==> config.mk <==
export PLATFORM = asap7
export DESIGN_NAME = fetch_stage
export DESIGN_NICKNAME = d
export VERILOG_FILES = /design/src/rtl/fetch_stage_pkg.sv /design/src/rtl/fetch_stage.sv
export SDC_FILE = /design/constraint.sdc
export NUM_CORES = 1
export LEC_CHECK = 0
export BUFFER_PORTS_ARGS = -buffer_cell BUFx3_ASAP7_75t_R
export CORE_UTILIZATION = 52
export CORNER = BC
export DETAILED_ROUTE_END_ITERATION = 12
export HOLD_SLACK_MARGIN = 15.0
export PLACE_DENSITY = 0.89
export RECOVER_POWER = 25
export SLEW_MARGIN = 15
export SYNTH_ARGS = -nofsm -noshare
export SYNTH_HDL_FRONTEND = slang
export SYNTH_SLANG_ARGS = --single-unit
==> constraint.sdc <==
# times in ps, capacitances in fF
create_clock -name clk -period 220 [get_ports clk]
set_input_delay 22 -clock clk [delete_from_list [all_inputs] [get_ports clk]]
set_output_delay 22 -clock clk [all_outputs]
set_load 1 [all_outputs]
==> src/rtl/fetch_stage_pkg.sv <==
// Shared pipeline definitions: word width, opcode field, and the NOP/HALT encodings
// used by fetch, decode and the IF/ID buffer.
package fetch_stage_pkg;

  localparam int WORD_W     = 16;
  localparam int OPCODE_MSB = 15;
  localparam int OPCODE_LSB = 12;
  localparam int OPCODE_W   = OPCODE_MSB - OPCODE_LSB + 1;

  typedef logic [WORD_W-1:0]   word_t;
  typedef logic [OPCODE_W-1:0] opcode_t;

  localparam word_t   NOP_INSTR = 16'h0000;
  localparam opcode_t HALT_OP   = 4'hF;

  typedef enum logic {
    ST_RUN  = 1'b0,
    ST_HALT = 1'b1
  } fetch_state_e;

  function automatic opcode_t opcode_of(input word_t instr);
    return instr[OPCODE_MSB:OPCODE_LSB];
  endfunction

endpackage

==> src/rtl/fetch_stage.sv <==
// Instruction-fetch stage: owns the PC, reads instruction memory and registers the
// fetched word and its PC for the IF/ID buffer. Handles stall, redirect and HALT.
module fetch_stage #(
  parameter fetch_stage_pkg::word_t   RESET_PC  = 16'h0000,
  parameter fetch_stage_pkg::word_t   NOP_INSTR = fetch_stage_pkg::NOP_INSTR,
  parameter fetch_stage_pkg::opcode_t HALT_OP   = fetch_stage_pkg::HALT_OP
) (
  input  logic                   clk,
  input  logic                   rst,
  input  logic                   stall,
  input  logic                   redirect,
  input  fetch_stage_pkg::word_t redirect_pc,
  output fetch_stage_pkg::word_t imem_addr,
  input  fetch_stage_pkg::word_t imem_data,
  output fetch_stage_pkg::word_t instr_out,
  output fetch_stage_pkg::word_t pc_out,
  output logic                   valid_out,
  output logic                   halted
);
  import fetch_stage_pkg::*;

  fetch_state_e state;
  word_t        pc;

  logic fetched_halt;

  assign imem_addr    = pc;
  assign fetched_halt = (opcode_of(imem_data) == HALT_OP);

  // Priority: rst > redirect > stall > state action. A redirect also leaves HALT,
  // and pc_out keeps the last real instruction's PC while the bubble goes out.
  // NOTE: all state here is sequential, so every assignment is non-blocking to avoid
  // read/write ordering races between registers updated on the same edge.
  always_ff @(posedge clk) begin
    if (rst) begin
      state     <= ST_RUN;
      pc        <= RESET_PC;
      instr_out <= NOP_INSTR;
      pc_out    <= '0;
      valid_out <= 1'b0;
      halted    <= 1'b0;
    end else if (redirect) begin
      state     <= ST_RUN;
      pc        <= redirect_pc;
      instr_out <= NOP_INSTR;
      valid_out <= 1'b0;
      halted    <= 1'b0;
    end else if (!stall) begin
      unique case (state)
        ST_RUN: begin
          instr_out <= imem_data;
          pc_out    <= pc;
          valid_out <= 1'b1;
          // The HALT word itself is passed on; the PC parks on it.
          if (fetched_halt) begin
            state  <= ST_HALT;
            halted <= 1'b1;
          end else begin
            pc <= pc + word_t'(1);
          end
        end
        ST_HALT: begin
          instr_out <= NOP_INSTR;
          valid_out <= 1'b0;
        end
        default: begin
          state <= ST_RUN;
        end
      endcase
    end
  end

endmodule

==> metrics.yaml, run 1 <==
status:
  run_status: "completed"
timing:
  max_freq_mhz: 4750
  worstMarginPinSlew_ps: 114
  period_share_pct: 95.8
  maxSlewViolCount: 0
  clock_skew_ps: 4.72
  fin_crit_ps: 211
  tns_ps: 0
  relSlewSlack_pct: 64.4
  final_hold_viol_count: 0
  rsz0062_at_grt: "no"
  setup_viol: 0
  fin_hold_ws_ps: 17.1
placement:
  gp_congestion: 0.525
  port_buffers: 85
  placedInstanceArea_um2: 42.7
  dp_hpwl_um: 538
drt:
  avgRoutedWirePerCell_um: 1.69
  wirelength_um: 821
  ant_nets: 0
  dr_total_vias: 3011
  drtPass1Iterations: 3
  via_per_inst: 6.20
  drc_errors: 0
  drtIter0Drc: 118
worst_setup_path:
  slowest_delay_ps: 45
  cp-start-kind: "flip-flop"
  path_class: "flip-flop to flip-flop"
  critPathCaptureType: "flip-flop"
  cpMostUsedCell: "OR3x1"
  critPathRequiredTime_ps: 255
  crit_path_max_fanout: 11
  cp_slowest_cell: "OR3x1"
  path_cells: "INVx1, OR3x1, BUFx3, OA21x2, OR3x1, AOI21x1, BUFx2"
  cp_data_arrival_time_ps: 246
clock_tree:
  clk_pin_slew_ps: 35
  clk_latency_ps: 43
  cts.sinks: 51
  clock-root-buffer: "BUFx2"
  cts_tree: "built"
  cts_buffers: 5
  clock_path_buffers: 2
  cts_resized: 0
  cts_max_level: 2
synthesis:
  yosysUniqueCellTypes: 26
  synthesis.nets: 309
  netlist_area_um2: 34.4
  avgSynthCellArea_um2: 0.126
  ys_warn_count: 1
  synth-seq-area-share_pct: 43.2
  synth_seq_cells: 51
  synthCells: 273
layout:
  fillers: 314
  diodes: 0
  nNetsFinal: 463
  drive_gt1_share_pct: 54.9
  design_area_um2: 49.0
  post-route-util_pct: 77.3
  area_delta_synth_final_pct: 42.4
global_routing:
  use_m2_pct: 20.8
  grt_pass1_vias: 2968
  m3_usage_pct: 21.6
  grt_max_degree: 33
  top_usage_layer: "M3"
  grt_pass1_wl_mm: 1.34
  grt_usage_pct: 10.3
  grt_use_m4_pct: 2.88
  grt-ovfl-total: 0
floorplan:
  ios: 86
  core_um2: 63.4
  chipWidth_um: 10.1
  core.rowCount: 29
  dieHeight_um: 10.1
  initial_core_util_pct: 54.3
  dieArea_um2: 103
job:
  maxCapViolations: 0
pwr:
  power_leakage_nw: 30.7
  power_density_nw_per_um2: 15900
  peakVddDrop_mv: 5.86
hold_path:
  min_path_type: "primary input to flip-flop"
## cell usage in the layout (no fill, tap or decap), drive strengths merged
cell    netlist  layout
AND3          5       5
DFFHQN       51      51
OAI21         6       6
AND2         23      23
NAND2        21      21
OR4           6       6
AO21          8       8
AND4          1       1
OR5           2       2
OA211        19      19
AO32          3       3
NOR3          3       3
BUF          17     172
OR2           3       3
XNOR2         6       6
NOR2          4       4
OA21         10      10
AO22         16      16
OR3          11      11
AOI21         4       4
INV          54      54
## cell usage after synthesis
cell | instances | area, µm²
INVx1 | 54 | 2.36
DFFHQNx1 | 51 | 14.9
AND2x2 | 23 | 2.01
NAND2x1 | 21 | 1.84
OA211x2 | 19 | 2.22
AO22x1 | 16 | 2.10
BUFx2 | 15 | 1.09
OR3x1 | 11 | 0.962
OA21x2 | 10 | 1.02
AO21x1 | 7 | 0.612
OAI21x1 | 6 | 0.700
AND3x1 | 5 | 0.437
XNOR2x2 | 5 | 0.802
AOI21x1 | 4 | 0.467
NOR2x1 | 4 | 0.350
OR4x1 | 4 | 0.408
AO32x1 | 3 | 0.350
NOR3x1 | 3 | 0.481
OR2x2 | 3 | 0.262
OR4x2 | 2 | 0.233
OR5x1 | 2 | 0.233
AND4x1 | 1 | 0.102
AO21x2 | 1 | 0.102
BUFx3 | 1 | 0.0875
BUFx6f | 1 | 0.146
XNOR2x1 | 1 | 0.175
## registers in the layout (all words and copies together), names as in the netlist
register	flops
pc_out	16
state	1
imem_addr	16
halted	1
instr_out	16
valid_out	1
## layer usage
layer  vias up  routed length, µm
M7           -                  0
M2        1530                273
M1        1199                  -
M3         211                414
M6           0                  0
M4          71                 76
M5           0                 56
## logic make-up (layout without fill, tap and decap cells)
group           count (synthesis)  in the layout  share of synthesized area [%]
compound gates                 66             66                           22.0
xor+xnor                        6              6                           2.84
buf+inv                        71            226                           10.7
flops                          51             51                           43.2
simple gates                   79             79                           21.3
## path summary, 6_finish.rpt
path | cells after the start | endpoint | start | slack (ps)
setup / recovery | 7 | imem_addr[14] | state | 9
hold / removal | 5 | imem_addr[14] | redirect_pc[14] | 17
setup reg to reg | 7 | imem_addr[14] | state | 9
hold reg to reg | 3 | halted | halted | 57
## per-stage QoR
stage / setup WS [ps] / cells / power [W]
6_report: 9.32 / 486 / 0.000781
5_1_grt: 1.97 / 486 / 0.000800
4_1_cts: 13.5 / 485 / 0.000780
3_5_place_dp: 23.3 / 405 / 0.000535
3_3_place_gp: 26.2 / 405 / 0.000533
2_1_floorplan: 22.5 / 273 / 0.000482
## power breakdown
group,internal (W),leakage [nW],switching [W]
Clock,0.000114,0.848,0.000114
Combinational,0.000102,21.5,0.0000691
Sequential,0.000368,8.29,0.0000139
Total,0.000584,30.7,0.000197
## area by class of cell
| class | count | area, µm² | share of cell area (%) |
|---|---|---|---|
| clock buffers | 8 | 1.04 | 2.11 |
| repair buffers | 164 | 13.2 | 26.9 |
| multi-input cells | 151 | 15.9 | 32.4 |
| inverters | 54 | 2.36 | 4.82 |
| flip-flops and latches | 51 | 14.9 | 30.3 |
| well taps | 58 | 1.69 | 3.45 |
## critical path: cells and delay by family (launching register included)
kind,cells,cell delay (ps)
simple gates,2,67
flops,1,44
buf+inv,3,60
compound gates,2,29
## repair_timing
item	CTS	global route
hold endpoints to repair	32	3
setup endpoints to repair	0	0
setup buffers	0	0
hold buffers	72	1
(Power assumes the default switching activity.)
==> run 2, diff against run 1 <==
Settings changed: BUFFER_PORTS_ARGS -buffer_cell BUFx3_ASAP7_75t_R to default, CORE_UTILIZATION 52 to 60, CTS_CLUSTER_SIZE from default to 25, DONT_BUFFER_PORTS from default to 1, PLACE_DENSITY 0.89 to 0.86.
==> run 2 against run 1 <==
Hold slack got worse by 0.68 ps. Sequential cell count is the same. Register-to-register slack worse by 4 ps. Final cell count down 11%. Final area decreased by 9.8%. Critical path depth did not move. Non-clock buffer count shrank 49. Critical endpoint is now imem_addr[8].
==> metrics.yaml, run 2 (same netlist as run 1, synthesis figures left out) <==
floorplan:
  initial_core_util_pct: 62.9  # +8.6 points
  chipWidth_um: 9.57  # -5.5%
  dieHeight_um: 9.57  # -5.5%
  core_um2: 54.7  # -14%
  core.rowCount: 27  # -6.9%
  dieArea_um2: 91.7  # -11%
  ios: 86  # unchanged
pwr:
  combPwrFrac_pct: 18.4  # -3.5 points
  power_leakage_nw: 26.7  # -13%
  power_frac_seq_pct: 51.2  # +2.3 points
  peakVddDrop_mv: 5.71  # -2.5%
  p_sw_share_pct: 25.3  # +0.065 points
  power_density_nw_per_um2: 16900  # +6.1%
  p_total_w: 0.000747  # -4.3%
  switchingPower_w: 0.000189  # -4.1%
  clkPwrFrac_pct: 30.4  # +1.2 points
  p_int_w: 0.000558  # -4.4%
global_routing:
  grt_usage_pct: 10.7  # +0.49 points
  grt_pass1_wl_mm: 1.23  # -8.1%
  grt_pass1_vias: 2589  # -13%
  grt-ovfl-total: 0  # unchanged
  grt_max_degree: 33  # unchanged
layout:
  diodes: 0  # unchanged
  final_cell_mix: "112 x BUFx2, 54 x INVx1, 51 x DFFHQNx1, 23 x AND2x2, 21 x NAND2x1"
  post-route-util_pct: 80.8  # +3.5 points
  area_delta_synth_final_pct: 28.4
  drive_gt1_share_pct: 49.1  # -5.8 points
  layout_commonest_cell: "BUFx2"
  nNetsFinal: 414  # -11%
worst_setup_path:
  critPathRequiredTime_ps: 256  # about the same
  critPathCaptureType: "flip-flop"
  cp.depth: 7  # unchanged
  path_class: "flip-flop to flip-flop"
  cp-start-kind: "flip-flop"
  crit_path_max_fanout: 6  # -5
  cp_data_arrival_time_ps: 250  # +5 ps
  cp_slowest_cell: "DFFHQNx1"
  cp_top_family: "simple AND/OR/NAND/NOR gates"
  cp_num_buf_inv: 2  # -1
  slowest_delay_ps: 46  # about the same
  r2r_cells: 7  # unchanged
  path_cells: "OR4x2, OR4x2, OA21x2, OR3x1, AOI21x1, BUFx2, BUFx2"
drt:
  wirelength_um: 817  # -0.49%
  avgRoutedWirePerCell_um: 1.89  # +12%
  drc_errors: 0  # unchanged
  drtPass1Iterations: 3  # unchanged
  dr_total_vias: 2823  # -6.2%
  via_per_inst: 6.52  # +5.2%
  ant_nets: 0  # unchanged
  drtIter0Drc: 77  # -35%
placement:
  pre_cts_slack_ps: 23.8  # +0.466 ps
  dp_hpwl_um: 469  # -13%
  gp_congestion: 0.500  # -4.7%
  port_buffers: 0  # -100%
clock_tree:
  clk_pin_slew_ps: 34  # about the same
  cts_tree: "built"
  cts_max_level: 2  # unchanged
  cts_buffers: 5  # unchanged
  cts.sinks: 51  # unchanged
  clock-root-buffer: "BUFx2"
  clock_path_buffers: 2  # unchanged
  clk_latency_ps: 43  # about the same
timing:
  worstMarginPinSlew_ps: 114  # -0.289 ps
  period_share_pct: 97.6  # +1.8 points
  clock_skew_ps: 4.79  # +0.0633 ps
  setup_viol: 0  # unchanged
  final_hold_viol_count: 0  # unchanged
  max_freq_mhz: 4660  # -1.9%
  maxSlewViolCount: 0  # unchanged
  fin_hold_ws_ps: 16.4  # -0.679 ps
  tns_ps: 0  # unchanged
  final.setup.worst_slack_ps: 5.31  # -4.02 ps
  relSlewSlack_pct: 64.5  # +0.090 points
  fin_crit_ps: 215  # +4.02 ps
  rsz0062_at_grt: "no"
hold_path:
  min_path_type: "primary input to flip-flop"
  worstHoldPathCells: 4  # -1
status:
  run_status: "completed"
job:
  maxCapViolations: 0  # unchanged
## run 2: cell types whose count changed in the layout (fill, tap and decap cells not counted), sizes merged
cell	previous run	this run
BUF	172	123
## run 2: cell type report
type / instances / area [µm²]
Sequential cell: 51 / 14.9
Fill cell: 241 / 10.5
Tap cell: 54 / 1.57
Multi-Input combinational cell: 151 / 15.9
Clock buffer: 8 / 1.04
Inverter: 54 / 2.36
Timing Repair Buffer: 115 / 8.50
## run 2: per-stage QoR
| step | cell area (µm²) | std cells |
|---|---|---|
| finish | 44.2 | 433 |
| global route | 44.2 | 433 |
| CTS | 43.5 | 424 |
| detailed placement | 35.1 | 315 |
| global placement | 35.1 | 315 |
| floorplan | 34.4 | 273 |
## run 2: per-layer routing
layer  vias up  routed length, µm  part of all wire [%]  global-route usage, %
M7           -                  0                     0                      0
M6           0                  0                     0                      0
M5           0                 53                   6.5                   3.89
M4          59                105                    13                   3.77
M3         233                388                    47                   21.7
M2        1430                268                    33                   23.0
M1        1101                  -                     -                      -
## run 2: final timing paths
kind	start	end	slack, ps
hold reg to reg	pc_out[15]	pc_out[15]	58
setup / recovery	imem_addr[2]	imem_addr[8]	5
hold / removal	stall	instr_out[1]	16
setup reg to reg	imem_addr[2]	imem_addr[8]	5
## run 2: what timing repair did
item | CTS | global route
setup buffers | 0 | 3
setup endpoints to repair | 0 | 1
gates resized for setup | 0 | 0
hold buffers | 101 | 6
endpoints found under the hold margin | 35 | 4
## run 2: worst reg2reg max path, stage delays in order, from the launching register on
cell and delay (ps):
DFFHQNx1 46, OR4x2 41, OR4x2 40, OA21x2 20, OR3x1 24, AOI21x1 11
BUFx2 14, BUFx2 12
## run 2: power by group through the flow
stage          sequential [W]  clock (W)  combinational [W]
2_1_floorplan        0.000394          0          0.0000875
3_3_place_gp         0.000395          0          0.0000879
3_5_place_dp         0.000395          0          0.0000884
4_1_cts              0.000382   0.000229           0.000132
5_1_grt              0.000384   0.000235           0.000143
6_report             0.000382   0.000227           0.000138
==> run 3, diff against run 2 <==
Settings changed: CORE_UTILIZATION 60 to 56, PLACE_DENSITY 0.86 to 0.85, SKIP_CTS_REPAIR_TIMING from default to 1.
Clock period 220 ps to 170 ps, I/O delays scaled along.
==> run 3 against run 2 <==
The run now ends with negative hold slack, negative setup slack unresolved. Final area rose by 3.7%. Highest routed layer unchanged. Combinational power increased by 40%. Die area up 5.6%. Critical path depth fell by 2. First-iteration DRC count shrank 3.9%.
==> metrics.yaml, run 3 (same netlist as run 1, synthesis figures left out) <==
clock_tree:
  clock_path_buffers: 2  # unchanged
  cts_tree: "built"
  cts_max_level: 2  # unchanged
  clk_pin_slew_ps: 33  # about the same
  cts.sinks: 51  # unchanged
  cts_buffers: 5  # unchanged
  clk_latency_ps: 42  # about the same
  clock-root-buffer: "BUFx2"
worst_setup_path:
  path_class: "flip-flop to flip-flop"
  reg2reg_slack_ps: -16  # -21 ps
  rr_endpoint: "imem_addr[10]"
  cp_data_arrival_time_ps: 220  # -31 ps
  critPathCaptureType: "flip-flop"
  crit_path_max_fanout: 5  # -1
  r2r_cells: 5  # -2
  cp-start-kind: "flip-flop"
  r2r-start: "imem_addr[0]"
  critPathRequiredTime_ps: 204  # -52 ps
timing:
  setup_viol: 10  # +10
  relSlewSlack_pct: 65.1  # +0.66 points
  period_share_pct: 109  # +12 points
  final_hold_viol_count: 1  # +1
  worstMarginPinSlew_ps: 112  # -2.11 ps
  final.setup.worst_slack_ps: -16.1  # -21.4 ps
  fin_crit_ps: 186  # -28.6 ps
  fin_hold_ws_ps: -4.27  # -20.7 ps
  max_freq_mhz: 5370  # +15%
  rsz0062_at_grt: "yes"
  maxSlewViolCount: 0  # unchanged
  clock_skew_ps: 4.18  # -0.608 ps
drt:
  ant_nets: 0  # unchanged
  wirelength_um: 824  # +0.86%
  drc_errors: 0  # unchanged
  drtIter0Drc: 74  # -3.9%
  via_per_inst: 6.30  # -3.3%
  avgRoutedWirePerCell_um: 1.83  # -3.0%
  drtPass1Iterations: 4  # +1
  dr_total_vias: 2836  # +0.46%
floorplan:
  core.rowCount: 28  # +3.7%
  ios: 86  # unchanged
  dieArea_um2: 96.8  # +5.6%
  initial_core_util_pct: 58.6  # -4.4 points
  core_um2: 58.8  # +7.4%
  dieHeight_um: 9.84  # +2.8%
  chipWidth_um: 9.84  # +2.8%
global_routing:
  m3_usage_pct: 15.0  # -6.7 points
  use_m2_pct: 19.1  # -3.9 points
  grt_pass1_wl_mm: 1.07  # -13%
  top_usage_layer: "M2"
  grt_max_degree: 28  # -15%
  grt_usage_pct: 8.43  # -2.3 points
  grt-ovfl-total: 0  # unchanged
  grt_pass1_vias: 2240  # -13%
  grt_use_m4_pct: 4.16  # +0.39 points
layout:
  layout.cells.non_filler: 450  # +3.9%
  final_cell_mix: "108 x BUFx2, 54 x INVx1, 50 x DFFHQNx1, 26 x BUFx3, 23 x AND2x2"
  design_area_um2: 45.9  # +3.7%
  nNetsFinal: 429  # +3.6%
  layout_commonest_cell: "BUFx2"
  area_delta_synth_final_pct: 33.2
  diodes: 0  # unchanged
  drive_gt1_share_pct: 51.3  # +2.2 points
pwr:
  power_density_nw_per_um2: 21700  # +28%
  power_leakage_nw: 28.9  # +8.1%
  peakVddDrop_mv: 7.69  # +35%
  p_total_w: 0.000995  # +33%
status:
  run_status: "finished, violations left"
  violations: "negative hold slack, negative setup slack"
hold_path:
  worstHoldPathCells: 4  # unchanged
  worstHoldEndpoint: "imem_addr[8]"
  min_path_type: "primary input to flip-flop"
  min_from: "redirect_pc[8]"
placement:
  gp_congestion: 0.537  # +7.4%
  dp_hpwl_um: 509  # +8.5%
  port_buffers: 0  # unchanged
  placedInstanceArea_um2: 36.8  # +4.7%
  dp.cells: 334  # +6.0%
job:
  maxCapViolations: 0  # unchanged
[run 3: changes by cell type in the layout (fill, tap and decap cells not counted), sizes merged]
cell / before / now
BUF: 123 / 138
[run 3: power by group]
part	switching [W]	leakage [nW]	total (W)	internal [W]
Clock	0.000145	0.946	0.000311	0.000166
Sequential	0.0000146	8.33	0.000492	0.000477
Combinational	0.0000863	19.6	0.000193	0.000107
[run 3: area by class of cell]
cell class	count	area, µm²
inverters	54	2.36
well taps	56	1.63
multi-input cells	151	15.9
clock buffers	8	1.11
fillers	270	12.9
repair buffers	130	10.0
flip-flops and latches	51	14.9
[run 3: critical path, stage by stage (launching register included)]
cell	delay (ps)
DFFHQNx1	44
OR4x2	40
OR4x2	38
OR4x1	29
XNOR2x1	10
AO21x2	17
[run 3: per-layer routing]
layer | vias to the layer above | routed length [µm]
M5 | 0 | 58
M2 | 1436 | 287
M6 | 0 | 0
M1 | 1131 | -
M7 | - | 0
M4 | 60 | 98
M3 | 209 | 379
[run 3: through the flow]
stage	setup TNS, ps	worst slack (ps)	utilization [%]
5_1_grt	-130	-20.5	78.0
6_report	-85.4	-16.1	78.0
3_5_place_dp	-74.2	-18.4	62.5
4_1_cts	-69.9	-17.4	64.4
3_3_place_gp	-54.3	-15.3	62.5
2_1_floorplan	-134	-27.4	-
[run 3: worst max path at each step]
stage                     depth (start not counted)             to    startpoint  slack [ps]
after floorplan                                   6  imem_addr[10]  imem_addr[0]         -27
after global placement                            5  imem_addr[10]  imem_addr[3]         -15
after detailed placement                          5  imem_addr[10]  imem_addr[3]         -18
after CTS                                         5  imem_addr[10]  imem_addr[3]         -17
after global routing                              5  imem_addr[10]  imem_addr[0]         -20
final                                             5  imem_addr[10]  imem_addr[0]         -16
